--- src/rtl/npu_spi_pkg.sv ---
// Shared types and sizing helpers for the NPU SPI command slave.
package npu_spi_pkg;

  typedef enum logic [1:0] {IDLE, HEADER, PAYLOAD, ERROR} state_e;

  localparam int NPU_CMD_W  = 8;
  localparam int NPU_TILE_W = 3;
  localparam int NPU_OP_W   = 3;
  localparam int NPU_DATA_W = 8;

  function automatic int hdr_w(input int cw, input int tw, input int ow);
    return cw + 2 * tw + ow;
  endfunction

  // Header fields in shift order; op_code lands in the low bits.
  localparam int NPU_OP_LSB  = 0;
  localparam int NPU_TJ_LSB  = NPU_OP_LSB + NPU_OP_W;
  localparam int NPU_TI_LSB  = NPU_TJ_LSB + NPU_TILE_W;
  localparam int NPU_CMD_LSB = NPU_TI_LSB + NPU_TILE_W;

  typedef struct packed {
    logic [NPU_CMD_W-1:0]  cmd;
    logic [NPU_TILE_W-1:0] tile_i;
    logic [NPU_TILE_W-1:0] tile_j;
    logic [NPU_OP_W-1:0]   op;
    logic [NPU_DATA_W-1:0] data;
    logic                  first;
  } npu_cmd_t;

endpackage

--- src/rtl/npu_sync_fifo.sv ---
// Shift-register FIFO: the head always lives in entry 0, so outputs come straight from flops.
module npu_sync_fifo #(
  parameter int  DEPTH = 4,
  parameter type T     = logic [7:0]
) (
  input  logic clk,
  input  logic rst_n,
  input  logic push_i,
  input  T     din_i,
  input  logic ready_i,
  output T     head_o,
  output logic full_o,
  output logic empty_o
);

  localparam int CW = $clog2(DEPTH + 1);

  T             mem_q [DEPTH];
  T             mem_d [DEPTH];
  logic [CW-1:0] count_q, count_d, wr_idx;
  logic          pop, push_ok;

  assign empty_o = (count_q == '0);
  assign full_o  = (count_q == CW'(DEPTH));
  assign head_o  = mem_q[0];
  assign pop     = !empty_o && ready_i;
  // A pop frees a slot in the same cycle, so a full FIFO still accepts.
  assign push_ok = push_i && (!full_o || pop);
  assign wr_idx  = count_q - CW'(pop);

  always_comb begin
    for (int i = 0; i < DEPTH; i++) mem_d[i] = mem_q[i];
    if (pop) begin
      for (int i = 0; i < DEPTH - 1; i++) mem_d[i] = mem_q[i+1];
      mem_d[DEPTH-1] = '0;
    end
    for (int i = 0; i < DEPTH; i++)
      if (push_ok && wr_idx == CW'(i)) mem_d[i] = din_i;
    count_d = count_q;
    if (push_ok && !pop)      count_d = count_q + CW'(1);
    else if (!push_ok && pop) count_d = count_q - CW'(1);
  end

  always_ff @(posedge clk) begin
    if (!rst_n) begin
      count_q <= '0;
      for (int i = 0; i < DEPTH; i++) mem_q[i] <= '0;
    end else begin
      count_q <= count_d;
      for (int i = 0; i < DEPTH; i++) mem_q[i] <= mem_d[i];
    end
  end

endmodule

--- src/rtl/npu_spi_cmd_slave.sv ---
// SPI mode-0 command slave: header + payload burst into a FIFO, readback words out on MISO.
module npu_spi_cmd_slave
  import npu_spi_pkg::*;
#(
  parameter int CMD_W     = NPU_CMD_W,
  parameter int TILE_W    = NPU_TILE_W,
  parameter int OP_W      = NPU_OP_W,
  parameter int DATA_W    = NPU_DATA_W,
  parameter int DEPTH     = 4,
  parameter int MAX_WORDS = 16
) (
  input  logic              clk,
  input  logic              rst_n,
  input  logic              sclk,
  input  logic              mosi,
  input  logic              cs_n,
  output logic              miso,
  input  logic [DATA_W-1:0] rd_data,
  output logic              out_valid,
  input  logic              out_ready,
  output logic [CMD_W-1:0]  out_cmd,
  output logic [TILE_W-1:0] out_tile_i,
  output logic [TILE_W-1:0] out_tile_j,
  output logic [OP_W-1:0]   out_op,
  output logic [DATA_W-1:0] out_data,
  output logic              out_first,
  output logic              frame_done,
  output logic              frame_err,
  output logic              overflow
);

  localparam int HDR_W   = hdr_w(CMD_W, TILE_W, OP_W);
  localparam int SR_W    = (HDR_W > DATA_W) ? HDR_W : DATA_W;
  localparam int BC_W    = $clog2(SR_W + 1);
  localparam int WC_W    = $clog2(MAX_WORDS + 1);
  localparam int OP_LSB  = 0;
  localparam int TJ_LSB  = OP_LSB + OP_W;
  localparam int TI_LSB  = TJ_LSB + TILE_W;
  localparam int CMD_LSB = TI_LSB + TILE_W;

  typedef struct packed {
    logic [CMD_W-1:0]  cmd;
    logic [TILE_W-1:0] tile_i;
    logic [TILE_W-1:0] tile_j;
    logic [OP_W-1:0]   op;
    logic [DATA_W-1:0] data;
    logic              first;
  } entry_t;

  // [0],[1] synchronise; [2] is the delayed copy for edge detection.
  logic [2:0] sclk_q, cs_q;
  logic [1:0] mosi_q;
  logic       sclk_rise, sclk_fall, cs_fall, cs_rise, mosi_s;

  state_e            state_q, state_d;
  logic [BC_W-1:0]   bit_q, bit_d;
  logic [WC_W-1:0]   word_q, word_d;
  logic [SR_W-2:0]   sr_q, sr_d;
  logic [SR_W-1:0]   sr_shift;
  logic [HDR_W-1:0]  hdr_q, hdr_d;
  logic [DATA_W-1:0] msr_q, msr_d;
  logic              miso_q, miso_d;
  logic              done_q, done_d, err_q, err_d, ovf_q, ovf_d;
  logic              push, clean_end, fifo_full, fifo_empty;
  entry_t            push_entry, head;

  assign sclk_rise = sclk_q[1] & ~sclk_q[2];
  assign sclk_fall = ~sclk_q[1] & sclk_q[2];
  assign cs_fall   = ~cs_q[1] & cs_q[2];
  assign cs_rise   = cs_q[1] & ~cs_q[2];
  assign mosi_s    = mosi_q[1];
  assign sr_shift  = {sr_q, mosi_s};

  always_ff @(posedge clk) begin
    if (!rst_n) begin
      sclk_q <= '0;
      mosi_q <= '0;
      cs_q   <= 3'b111;
    end else begin
      sclk_q <= {sclk_q[1:0], sclk};
      mosi_q <= {mosi_q[0], mosi};
      cs_q   <= {cs_q[1:0], cs_n};
    end
  end

  always_comb begin
    state_d    = state_q;
    bit_d      = bit_q;
    word_d     = word_q;
    sr_d       = sr_q;
    hdr_d      = hdr_q;
    msr_d      = msr_q;
    miso_d     = miso_q;
    done_d     = 1'b0;
    err_d      = 1'b0;
    push       = 1'b0;
    clean_end  = 1'b0;
    push_entry = '{cmd: hdr_q[CMD_LSB +: CMD_W], tile_i: hdr_q[TI_LSB +: TILE_W],
                   tile_j: hdr_q[TJ_LSB +: TILE_W], op: hdr_q[OP_LSB +: OP_W],
                   data: sr_shift[DATA_W-1:0], first: (word_q == '0)};
    case (state_q)
      IDLE: begin
        if (cs_fall) begin
          state_d = HEADER;
          bit_d   = '0;
          word_d  = '0;
        end
      end
      HEADER: begin
        if (sclk_rise) begin
          sr_d  = sr_shift[SR_W-2:0];
          bit_d = bit_q + BC_W'(1);
          if (bit_q == BC_W'(HDR_W - 1)) begin
            hdr_d   = sr_shift[HDR_W-1:0];
            bit_d   = '0;
            msr_d   = rd_data;
            state_d = (sr_shift[CMD_LSB +: CMD_W] == '0) ? ERROR : PAYLOAD;
          end
        end
      end
      PAYLOAD: begin
        if (sclk_fall) begin
          miso_d = msr_q[DATA_W-1];
          msr_d  = {msr_q[DATA_W-2:0], 1'b0};
        end
        if (sclk_rise) begin
          sr_d  = sr_shift[SR_W-2:0];
          bit_d = bit_q + BC_W'(1);
          if (bit_q == BC_W'(DATA_W - 1)) begin
            bit_d = '0;
            msr_d = rd_data;
            if (word_q == WC_W'(MAX_WORDS)) begin
              state_d = ERROR;
            end else begin
              push   = 1'b1;
              word_d = word_q + WC_W'(1);
            end
          end
        end
      end
      ERROR: ;
      default: state_d = IDLE;
    endcase
    // Frame end is judged after any coincident word completion has been applied.
    clean_end = (state_d == PAYLOAD) && (bit_d == '0) && (word_d != '0);
    if (cs_rise && state_q != IDLE) begin
      state_d = IDLE;
      done_d  = clean_end;
      err_d   = !clean_end;
    end
    if (state_d != PAYLOAD || cs_q[1]) miso_d = 1'b0;
    ovf_d = ovf_q | (push && fifo_full && !(out_valid && out_ready));
  end

  always_ff @(posedge clk) begin
    if (!rst_n) begin
      state_q <= IDLE;
      bit_q   <= '0;
      word_q  <= '0;
      sr_q    <= '0;
      hdr_q   <= '0;
      msr_q   <= '0;
      miso_q  <= 1'b0;
      done_q  <= 1'b0;
      err_q   <= 1'b0;
      ovf_q   <= 1'b0;
    end else begin
      state_q <= state_d;
      bit_q   <= bit_d;
      word_q  <= word_d;
      sr_q    <= sr_d;
      hdr_q   <= hdr_d;
      msr_q   <= msr_d;
      miso_q  <= miso_d;
      done_q  <= done_d;
      err_q   <= err_d;
      ovf_q   <= ovf_d;
    end
  end

  npu_sync_fifo #(.DEPTH(DEPTH), .T(entry_t)) u_fifo (
    .clk     (clk),
    .rst_n   (rst_n),
    .push_i  (push),
    .din_i   (push_entry),
    .ready_i (out_ready),
    .head_o  (head),
    .full_o  (fifo_full),
    .empty_o (fifo_empty)
  );

  assign out_valid  = !fifo_empty;
  assign out_cmd    = head.cmd;
  assign out_tile_i = head.tile_i;
  assign out_tile_j = head.tile_j;
  assign out_op     = head.op;
  assign out_data   = head.data;
  assign out_first  = head.first;
  assign miso       = miso_q;
  assign frame_done = done_q;
  assign frame_err  = err_q;
  assign overflow   = ovf_q;

endmodule
--- config.mk ---
export PLATFORM = ihp-sg13g2
export DESIGN_NAME = npu_spi_cmd_slave
export DESIGN_NICKNAME = d
export VERILOG_FILES = /design/src/rtl/npu_spi_pkg.sv /design/src/rtl/npu_sync_fifo.sv /design/src/rtl/npu_spi_cmd_slave.sv
export SDC_FILE = /design/constraint.sdc
export NUM_CORES = 1
export LEC_CHECK = 0
export BUFFER_PORTS_ARGS = -buffer_cell sg13g2_buf_2
export CAP_MARGIN = 20
export CELL_PAD_IN_SITES_DETAIL_PLACEMENT = 0
export CELL_PAD_IN_SITES_GLOBAL_PLACEMENT = 1
export CORE_ASPECT_RATIO = 0.5
export CORE_MARGIN = 30
export CORE_UTILIZATION = 50
export CTS_CLUSTER_DIAMETER = 150
export DETAILED_ROUTE_END_ITERATION = 10
export PLACE_DENSITY = 0.87
export SETUP_SLACK_MARGIN = 0.2
export SLEW_MARGIN = 20
export SYNTH_ARGS = -nofsm -noshare
export SYNTH_HDL_FRONTEND = slang
export SYNTH_SLANG_ARGS = --single-unit
export TNS_END_PERCENT = 1
--- constraint.sdc ---
create_clock -name clk -period 1.6 [get_ports clk]
set_input_delay 0.24 -clock clk [delete_from_list [all_inputs] [get_ports clk]]
set_output_delay 0.24 -clock clk [all_outputs]
set_load 0.03 [all_outputs]
==> results of run 1 <==
[final timing paths]
check                           cells after the start         end  slack, ns       from
worst max-delay path                                8  frame_done       0.19  sclk_q[2]
worst min-delay path                                2   mosi_q[0]       0.03       mosi
worst max register to register                      8  frame_done       0.19  sclk_q[2]
worst min register to register                      1   sclk_q[1]       0.26  sclk_q[0]
[stage by stage]
step | instances | hold WS [ns] | cell area (sq um) | total power (uW) | utilization [%]
2_1_floorplan | 1098 | 0.2490 | 17710 | 6012 | -
3_3_place_gp | 1177 | 0.2516 | 18270 | 6064 | 57.14
3_5_place_dp | 1177 | 0.2559 | 18270 | 6067 | 57.14
4_1_cts | 1241 | 0.007177 | 19870 | 10500 | 62.15
5_1_grt | 1254 | 0.001937 | 20170 | 10730 | 63.08
6_report | 1254 | 0.02943 | 20170 | 10470 | 63.08
[cell usage in the layout (no fill, tap or decap), drive strengths merged]
cell	count
nand2	50
tiehi	172
dfrbpq	172
nor3	72
mux2	133
nor2	86
o21ai	15
and4	4
a21o	2
nor2b	59
inv	29
a22oi	14
nand2b	13
nand3	53
xor2	1
a21oi	53
or4	3
or2	5
nand3b	3
and2	66
nor4	9
and3	2
buf	230
nand4	7
xnor2	1
[power groups by stage]
stage | Combinational [uW] | Clock, uW | Sequential (uW)
detailed placement | 181 | 0 | 5890
CTS | 183 | 4480 | 5830
floorplan | 130 | 0 | 5880
global placement | 179 | 0 | 5890
finish | 199 | 4430 | 5840
global route | 222 | 4680 | 5830
[registers in the layout (all words and copies together), names as in the netlist]
name and count:
mosi_q 2, overflow 1, word_q 5, cs_q 3, frame_done 1, sr_q 16
bit_q 5, msr_q 8, miso 1, state_q 2, hdr_q 17, u_fifo.mem_q 104
u_fifo.count_q 3, frame_err 1, sclk_q 3
[layer usage]
metal | track usage, % | routed length (microns)
Metal2 | 15.46 | 15690
Metal3 | 10.23 | 12250
Metal4 | 0 | 632
Metal5 | 0 | 0
[cells by family (layout without fill, tap and decap cells)]
logic type	count (synthesis)	in the layout
xor+xnor	2	2
compound gates	84	84
simple gates	432	432
mux	133	133
buf+inv	103	259
other cells	1	172
flops	172	172
[worst reg2reg max path: stages (launching register included)]
cell	delay (ns)
dfrbpq_2	0.19
nand2b_2	0.13
nor4_2	0.14
buf_2	0.14
buf_8	0.09
nand4_1	0.14
and3_1	0.13
or4_1	0.23
and4_1	0.11
[layout make-up]
type | instances | share of cell area, %
sequential | 172 | 41.80
clock buffer | 49 | 7.458
clock inverter | 12 | 0.3239
inverter | 17 | 0.4588
timing repair buffer | 181 | 8.609
multi-input combinational | 651 | 35.16
tie | 172 | 6.189
[repair_timing]
item | in CTS | in global routing
endpoints found under the setup margin | 91 | 135
setup buffers | 3 | 13
pin swaps | 3 | 9
resized for setup | 4 | 40
hold endpoints to repair | 0 | 0
==> key figures, run 1 <==
Worst hold path
  • Worst hold-check path type: in2reg

Global route
  • Overall fraction of global-route tracks in use: 6.299%
  • Number of global-route vias before repair: 7,121
  • GRT Residual Overflow: 0
  • Initial antenna violation count: 0
  • Global-route wire length before repair: 45,860 microns
  • Pin count of the biggest net entering global routing: 17

Detailed routing
  • Wire length after detailed routing: 28,570 microns
  • Wire length per cell: 22.78 microns
  • Count of nets left with antenna violations after detail routing: 0
  • Number of vias after detailed routing: 6,924
  • Number of vias per cell: 5.522
  • Residual DRC: 0
  • TritonRoute pass-1 iters: 4
  • Number of DRC markers in iteration 0: 299

Die
  • Effective utilization at floorplan: 51.51%
  • Core Box Area: 31,970 sq um
  • Tap Count: 0
  • Site row count: 33
  • Ports placed on the boundary: 45
  • Die W: 316.7 microns
  • Area enclosed by the die boundary: 59,640 sq um
  • Vertical die dimension: 188.3 microns

Yosys
  • Post-synthesis cell area: 16,470 sq um
  • Top area cells in the synthesized netlist: dfrbpq_1 51%, mux2_1 15%, nor3_1 3.9%
  • Ys Warns: 1
  • Synth cell types: 31
  • Main combinational cell family by area after synthesis: simple AND/OR/NAND/NOR gates
  • Post-synthesis xor/xnor area fraction: 0.1763%
  • Most frequent cells after synthesis: 172 x dfrbpq_1, 133 x mux2_1, 86 x nor2_1
  • Proportion of synthesized area in mux cells: 14.65%
  • Synthesized-area fraction occupied by and/or/nand/nor cells: 23.04%
  • Cell count after synthesis: 927
  • Mean area per synthesized cell: 17.77 sq um
  • Prevailing post-synth register cell: dfrbpq_1
  • Largest area contributor in the netlist: dfrbpq_1
  • Sequential-to-total area share from yosys stat: 51.16%
  • Top cell type's share of synthesized area: 51.16%
  • Number of storage elements in the synthesis netlist: 172
  • Compound-cell area share of the yosys netlist: 4.822%
  • Dominant cell by count in the synthesized netlist: dfrbpq_1

Setup path
  • Data arrival time of the critical path: 1.66 ns
  • Top Family by Delay on Critical Path: simple AND/OR/NAND/NOR gates
  • Peak per-stage delay on the critical path: 0.23 ns
  • Critical path required time: 1.85 ns
  • Standard cell with the maximum stage delay on the critical path: or4_1
  • Largest fanout on the critical path: 5
  • Startpoint class of the critical path: flip-flop
  • Critical path buffer and inverter count: 2
  • Category of the worst setup path capture point: flip-flop
  • Cells along the critical path: nand2b_2, nor4_2, buf_2, buf_8, nand4_1, and3_1, or4_1, and4_1
  • Category of the critical setup timing path: reg2reg

STA
  • Max transition margin: 85.37%
  • Setup repair after global routing missed its margin: true
  • Worst-case clock skew: 0.007459 ns
  • Final cycle utilization of the critical path: 88.00%
  • Total count of hold-check failures in the final report: 0
  • Max-fanout violation count: 1
  • Post-route minimum period: 1.408 ns
  • Total Negative Setup Slacks: 0 ns
  • Total setup violations reported at the end of the flow: 0
  • Max-slew violation count: 0
  • Upper clock frequency limit: 710.2 MHz
  • Slew @ Worst Pin: 0.3669 ns
  • Post-route setup slack: 0.1920 ns

Power and ir drop
  • Proportion of power drawn by combinational gates: 1.9%
  • Internal Power: 8873 uW
  • Worst IR Drop VDD: 7.267 mV
  • Net switching power of the design: 1595 uW
  • Proportion of power drawn by the clock network: 42.3%
  • Sw frac: 15.23%
  • Leakage power total: 0.8639 uW
  • Part of the power in registers: 55.7%
  • Power density cells: 519.0 nW/um^2

Cells and area
  • Area taken by multi-input logic gates: 7091 sq um
  • Area of all sequential standard cells: 8432 sq um
  • NumNets Final: 1,258
  • Share of post-route cells with drive strength above 1: 13.16%
  • Fillcell total: 1,590
  • Layout overhead on the synthesized area: 22.46%
  • Diodes inserted: 0

Placement
  • Count of buffers inserted at the top-level ports: 44
  • Dpl hpwl: 21,230 microns
  • Final estimated routing congestion in global placement: 0.4804
  • Setup slack at placement: 0.06044 ns

Clock tree
  • Clock transition at the registers of the reported paths: 0.03 ns
  • Root buffer cell: buf_8
  • Count of hold-fix buffers inserted at cts: 0
  • Num Clock Sinks: 172
  • Later-pin clock latency in the skew report: 0.37 ns
  • H-Tree Level Count: 5
  • Number of buffers created by CTS: 49
  • Clock tree from TritonCTS: built
  • Deepest clock path buffer count: 3

Outcome
  • Failing checks: fanout limit
  • Run status: finished, violations left

Flow run
  • Number of max-cap violations: 0
(Power assumes the default switching activity.)
==> run 2, diff against run 1 <==
Settings changed: CAP_MARGIN 20 to default, CELL_PAD_IN_SITES_DETAIL_PLACEMENT 0 to default, CELL_PAD_IN_SITES_GLOBAL_PLACEMENT 1 to default, PLACE_DENSITY 0.87 to 0.74.
==> run 2 against run 1 <==
  * The flow still finishes with violations (fanout limit)
  * Cell count is 0.72% lower
  * Count of clock-buffer cells in the layout did not move
  * Routed wire length grew 1.5%
  * Sequential cell count unchanged
  * First-iteration DRC count rose by 11%
  * Sequential share of layout area fell by 0.36 points
  * Critical path depth unchanged
  * Largest cell class unchanged
==> key figures, run 2 (synthesis results as in run 1) <==
Cells and area
  • Count of non-filler cells in the finished layout: 1,245 (was 1,254)
  • Share of post-route cells with drive strength above 1: 15.82% (was 13.16%)
  • NumNets Final: 1,249 (was 1,258)
  • Commonest non-fill, non-tap cell in the layout: tiehi (unchanged)
  • Area taken by multi-input logic gates: 7223 sq um (was 7091 sq um)
  • Commonest non-fill, non-tap cells in the layout: 172 x tiehi, 166 x dfrbpq_1, 133 x mux2_1 (was 172 x tiehi, 169 x dfrbpq_1, 133 x mux2_1)
  • Regs by FF count: u_fifo.mem_q: 104 flops, hdr_q: 17 flops, sr_q: 16 flops (unchanged)
  • Post-route core utilization: 63.66% (was 63.08%)
  • Fillcell total: 1,504 (was 1,590)
  • Area of all sequential standard cells: 8437 sq um (was 8432 sq um)
  • Register with the most flip-flops: u_fifo.mem_q (unchanged)
  • Layout overhead on the synthesized area: 23.60% (was 22.46%)
  • Flip-flop count of the largest register after layout: 104 (unchanged)
  • Diodes inserted: 0 (unchanged)

Power and ir drop
  • Leakage power total: 0.8738 uW (was 0.8639 uW)
  • Power density cells: 513.7 nW/um^2 (was 519.0 nW/um^2)
  • Worst IR Drop VDD: 7.808 mV (was 7.267 mV)

STA
  • Post-route minimum period: 1.399 ns (was 1.408 ns)
  • Upper clock frequency limit: 714.7 MHz (was 710.2 MHz)
  • Total Negative Setup Slacks: 0 ns (unchanged)
  • Total count of hold-check failures in the final report: 0 (unchanged)
  • Total setup violations reported at the end of the flow: 0 (unchanged)
  • Slew @ Worst Pin: 0.3113 ns (was 0.3669 ns)
  • Max transition margin: 87.58% (was 85.37%)
  • Hold_ws: 0.03383 ns (was 0.02943 ns)
  • Setup repair after global routing missed its margin: true (unchanged)
  • Max-fanout violation count: 1 (unchanged)
  • Max-slew violation count: 0 (unchanged)
  • Worst-case clock skew: 0.008605 ns (was 0.007459 ns)
  • Final cycle utilization of the critical path: 87.44% (was 88.00%)

Detailed routing
  • Number of vias after detailed routing: 7,117 (was 6,924)
  • Wire length after detailed routing: 28,990 microns (was 28,570 microns)
  • Metal4 routed wirelength: 893 microns (was 632 microns)
  • Residual DRC: 0 (unchanged)
  • Count of nets left with antenna violations after detail routing: 0 (unchanged)
  • TritonRoute pass-1 iters: 5 (was 4)
  • Total length of routed Metal3 wires: 11,610 microns (was 12,250 microns)
  • Number of DRC markers in iteration 0: 332 (was 299)
  • Metal2 routed wirelength after detailed routing: 16,480 microns (was 15,690 microns)
  • Wire length per cell: 23.28 microns (was 22.78 microns)
  • Number of vias per cell: 5.716 (was 5.522)

Setup path
  • Top Family by Delay on Critical Path: simple AND/OR/NAND/NOR gates (unchanged)
  • Peak per-stage delay on the critical path: 0.19 ns (was 0.23 ns)
  • Startpoint class of the critical path: flip-flop (unchanged)
  • Largest fanout on the critical path: 7 (was 5)
  • Critical path buffer and inverter count: 2 (unchanged)
  • Data arrival time of the critical path: 1.65 ns (was 1.66 ns)
  • Category of the worst setup path capture point: flip-flop (unchanged)
  • Standard cell with the maximum stage delay on the critical path: and4_1 (was or4_1)
  • Cell type with the highest occurrence count on the critical path: and4_1
  • Cells along the critical path: buf_2, or2_1, nor3_2, nand3_1, buf_4, a21oi_1, and4_1, and4_1 (was nand2b_2, nor4_2, buf_2, buf_8, nand4_1, and3_1, or4_1, and4_1)
  • Category of the critical setup timing path: reg2reg (unchanged)
  • Critical path required time: 1.85 ns (about the same)

Die
  • Core Box Area: 31,970 sq um (unchanged)
  • Die W: 316.7 microns (unchanged)
  • Ports placed on the boundary: 45 (unchanged)
  • Effective utilization at floorplan: 51.51% (unchanged)
  • Area enclosed by the die boundary: 59,640 sq um (unchanged)
  • Tap Count: 0 (unchanged)
  • Site row count: 33 (unchanged)
  • Vertical die dimension: 188.3 microns (unchanged)

Clock tree
  • Later-pin clock latency in the skew report: 0.37 ns (about the same)
  • Root buffer cell: buf_8 (unchanged)
  • Num Clock Sinks: 172 (unchanged)
  • Clock tree from TritonCTS: built (unchanged)
  • Deepest clock path buffer count: 3 (unchanged)
  • Number of buffers created by CTS: 49 (unchanged)
  • H-Tree Level Count: 5 (unchanged)
  • Clock transition at the registers of the reported paths: 0.03 ns (about the same)

Global route
  • Pin count of the biggest net entering global routing: 17 (unchanged)
  • Initial antenna violation count: 0 (unchanged)
  • Number of global-route vias before repair: 7,244 (was 7,121)
  • GRT Residual Overflow: 0 (unchanged)
  • Global-route wire length before repair: 46,240 microns (was 45,860 microns)
  • Overall fraction of global-route tracks in use: 6.322% (was 6.299%)

Placement
  • Dpl hpwl: 21,050 microns (was 21,230 microns)
  • Final estimated routing congestion in global placement: 0.4701 (was 0.4804)
  • Count of buffers inserted at the top-level ports: 44 (unchanged)
  • Total placed cells including tap cells: 1,169 (was 1,177)

Outcome
  • Failing checks: fanout limit (unchanged)
  • Run status: finished, violations left (unchanged)

Flow run
  • Number of max-cap violations: 0 (unchanged)

Worst hold path
  • Worst hold-check path type: in2reg (unchanged)
-- run 2: changes by cell type in the layout (fill, tap and decap cells not counted), sizes merged --
| cell | delta |
|---|---|
| dlygate4sd3 | +2 |
| buf | -11 |
-- run 2: power breakdown --
part	switching (uW)	internal, uW
clock network	1430	2990
registers	6.43	5830
logic	147	51.5
-- run 2: layout make-up --
class                      count  area share (%)
tie                          172           6.132
multi-input combinational    651           35.48
inverter                      17          0.4546
clock inverter                12          0.3209
sequential                   172           41.45
timing repair buffer         172           8.771
clock buffer                  49           7.389
-- run 2: routing by layer --
layer   vias up  global-route usage, %
Metal5        -                      0
Metal4        2                 0.1417
Metal3      184                  9.669
Metal2     3173                  16.12
Metal1     3758                      -
-- run 2: repair_timing --
item | in CTS | in global routing
endpoints found under the setup margin | 115 | 140
hold buffers | 1 | 1
gates cloned | 0 | 0
resized for setup | 10 | 79
pin swaps | 4 | 12
hold endpoints to repair | 1 | 1
setup buffers | 5 | 8
-- run 2: path summary, 6_finish.rpt --
check | start | endpoint | slack [ns] | cells after the start
worst max-delay path | bit_q[2] | frame_done | 0.20 | 8
worst min register to register | sclk_q[0] | sclk_q[1] | 0.26 | 1
worst max register to register | bit_q[2] | frame_done | 0.20 | 8
worst min-delay path | cs_n | cs_q[0] | 0.03 | 2
-- run 2: worst register-to-register path, delay by kind of cell, from the launching register on --
| family | cells | stage delay (ns) |
|---|---|---|
| AND/OR/NAND/NOR | 5 | 0.77 |
| flip-flops | 1 | 0.17 |
| buffers and inverters | 2 | 0.24 |
| AO/OA/AOI/OAI | 1 | 0.10 |
-- run 2: per-stage QoR --
step,instance area [sq um],power [uW],setup WS (ns)
floorplan,17710,6012,0.2044
global placement,18190,6060,0.05211
detailed placement,18190,6064,0.06884
CTS,19860,10470,0.1529
global route,20360,10710,0.1297
finish,20360,10460,0.2009
==> run 3, diff against run 2 <==
Settings changed: CORE_MARGIN 30 to 25, MAX_ROUTING_LAYER from default to Metal4.
==> run 3 against run 2 <==
  * The run still ends with fanout limit unresolved
  * Global-route usage up 3.4 points
  * Clock skew up 0.0043 ns
  * Routed wire length down 0.23%
  * Die area down 8.3%
  * Combinational power about the same
  * Sequential power about the same
  * Maximum frequency down 1.1%
  * Sequential cell count unchanged
  * Cell count up 0.24%
  * Sequential share of layout area up 0.55 points
  * Critical path type unchanged
==> key figures, run 3 (synthesis results as in run 1) <==
Cells and area
  • Layout overhead on the synthesized area: 22.00% (was 23.60%)
  • Commonest non-fill, non-tap cell in the layout: tiehi (unchanged)
  • Register with the most flip-flops: u_fifo.mem_q (unchanged)
  • Regs by FF count: u_fifo.mem_q: 104 flops, hdr_q: 17 flops, sr_q: 16 flops (unchanged)
  • Fillcell total: 1,569 (was 1,504)
  • Flip-flop count of the largest register after layout: 104 (unchanged)
  • NumNets Final: 1,252 (was 1,249)
  • Area taken by multi-input logic gates: 7145 sq um (was 7223 sq um)
  • Commonest non-fill, non-tap cells in the layout: 172 x tiehi, 165 x dfrbpq_1, 133 x mux2_1 (was 172 x tiehi, 166 x dfrbpq_1, 133 x mux2_1)
  • Area of all sequential standard cells: 8439 sq um (was 8437 sq um)
  • Count of non-filler cells in the finished layout: 1,248 (was 1,245)
  • Diodes inserted: 0 (unchanged)
  • Share of post-route cells with drive strength above 1: 13.62% (was 15.82%)

STA
  • Slew @ Worst Pin: 0.3346 ns (was 0.3113 ns)
  • Max-slew violation count: 0 (unchanged)
  • Total setup violations reported at the end of the flow: 0 (unchanged)
  • Post-route setup slack: 0.1859 ns (was 0.2009 ns)
  • Max-fanout violation count: 1 (unchanged)
  • Setup repair after global routing missed its margin: true (unchanged)
  • Post-route minimum period: 1.414 ns (was 1.399 ns)
  • Upper clock frequency limit: 707.2 MHz (was 714.7 MHz)
  • Final cycle utilization of the critical path: 88.38% (was 87.44%)
  • Total Negative Setup Slacks: 0 ns (unchanged)
  • Total count of hold-check failures in the final report: 0 (unchanged)
  • Max transition margin: 86.66% (was 87.58%)
  • Worst-case clock skew: 0.01294 ns (was 0.008605 ns)

Die
  • Die W: 306.7 microns (was 316.7 microns)
  • Core Box Area: 31,910 sq um (was 31,970 sq um)
  • Vertical die dimension: 178.3 microns (was 188.3 microns)
  • Tap Count: 0 (unchanged)
  • Effective utilization at floorplan: 51.61% (was 51.51%)
  • Ports placed on the boundary: 45 (unchanged)
  • Area enclosed by the die boundary: 54,690 sq um (was 59,640 sq um)
  • Site row count: 33 (unchanged)

Detailed routing
  • Number of vias per cell: 5.575 (was 5.716)
  • TritonRoute pass-1 iters: 4 (was 5)
  • Wire length after detailed routing: 28,920 microns (was 28,990 microns)
  • Number of DRC markers in iteration 0: 307 (was 332)
  • Residual DRC: 0 (unchanged)
  • Count of nets left with antenna violations after detail routing: 0 (unchanged)
  • Number of vias after detailed routing: 6,958 (was 7,117)
  • Wire length per cell: 23.17 microns (was 23.28 microns)

Clock tree
  • H-Tree Level Count: 5 (unchanged)
  • Clock tree from TritonCTS: built (unchanged)
  • Deepest clock path buffer count: 3 (unchanged)
  • Root buffer cell: buf_8 (unchanged)
  • Clock transition at the registers of the reported paths: 0.03 ns (about the same)
  • Num Clock Sinks: 172 (unchanged)
  • Later-pin clock latency in the skew report: 0.37 ns (about the same)
  • Number of buffers created by CTS: 49 (unchanged)

Placement
  • Count of buffers inserted at the top-level ports: 44 (unchanged)
  • Final estimated routing congestion in global placement: 0.5796 (was 0.4701)
  • Setup slack at placement: 0.06421 ns (was 0.06884 ns)
  • Dpl hpwl: 20,910 microns (was 21,050 microns)
  • Total placed cells including tap cells: 1,167 (was 1,169)

Global route
  • Number of global-route vias before repair: 7,137 (was 7,244)
  • Initial antenna violation count: 0 (unchanged)
  • GRT Residual Overflow: 0 (unchanged)
  • Overall fraction of global-route tracks in use: 9.734% (was 6.322%)
  • Pin count of the biggest net entering global routing: 17 (unchanged)
  • Global-route wire length before repair: 46,210 microns (was 46,240 microns)

Flow run
  • Number of max-cap violations: 0 (unchanged)

Setup path
  • Startpoint class of the critical path: flip-flop (unchanged)
  • Slack of the worst reg-to-reg path: 0.19 ns (was 0.20 ns)
  • Critical path required time: 1.84 ns (was 1.85 ns)
  • Largest fanout on the critical path: 6 (was 7)
  • Data arrival time of the critical path: 1.66 ns (was 1.65 ns)
  • Category of the worst setup path capture point: flip-flop (unchanged)
  • Category of the critical setup timing path: reg2reg (unchanged)

Power and ir drop
  • Worst IR Drop VDD: 7.131 mV (was 7.808 mV)
  • Leakage power total: 0.8660 uW (was 0.8738 uW)
  • Power density cells: 519.8 nW/um^2 (was 513.7 nW/um^2)

Outcome
  • Run status: finished, violations left (unchanged)
  • Failing checks: fanout limit (unchanged)

Worst hold path
  • Worst hold-check path type: in2reg (unchanged)
-- run 3: cell types whose count changed in the layout (fill, tap and decap cells not counted), sizes merged --
cell / delta
buf: +3
-- run 3: layout make-up --
cell class	instances	area share [%]
Clock buffer	49	7.486
Multi-Input combinational cell	651	35.56
Clock inverter	12	0.3251
Inverter	17	0.4605
Sequential cell	172	42.00
Tie cell	172	6.213
Timing Repair Buffer	175	7.956
-- run 3: final timing paths --
check	from	to	cells after the start
worst max-delay path	bit_q[4]	u_fifo.mem_q[1][0]	9
worst min-delay path	cs_n	cs_q[0]	2
worst max register to register	bit_q[4]	u_fifo.mem_q[1][0]	9
worst min register to register	sclk_q[0]	sclk_q[1]	1
-- run 3: where the power goes --
part	internal, uW	total (uW)	switching (uW)
clock network	2990	4410	1420
registers	5830	5840	6.87
logic	52.1	197	145
-- run 3: metal layers --
metal | vias to the layer above | wire, microns | track usage, %
Metal3 | 106 | 11730 | 10.31
Metal4 | 0 | 778 | 0
Metal1 | 3756 | - | -
Metal2 | 3096 | 16410 | 18.72
Metal5 | - | 0 | -
-- run 3: metrics by stage --
stage / total power, uW / cell area (sq um) / hold WS (ns) / utilization, %
detailed placement: 6063 / 18110 / 0.2528 / 56.74
global route: 10730 / 20090 / 0.005369 / 62.96
finish: 10440 / 20090 / 0.03625 / 62.96
CTS: 10470 / 19790 / 0.001558 / 62.02
global placement: 6062 / 18110 / 0.2503 / 56.74
floorplan: 6012 / 17710 / 0.2490 / -
-- run 3: worst max-delay path: stages, from the launching register on --
cell and delay (ns):
dfrbpq_2 0.21, or2_1 0.15, nor4_2 0.14, buf_2 0.14, nand2_2 0.08, nor3_2 0.16
buf_8 0.13, buf_1 0.08, mux2_1 0.16, nor2_1 0.06
-- run 3: what timing repair did --
action,4_1_cts,5_1_grt
hold endpoints to repair,0,2
pin swaps,4,10
hold buffers,0,2
setup buffers,5,13
endpoints found under the setup margin,117,137
resized for setup,18,39
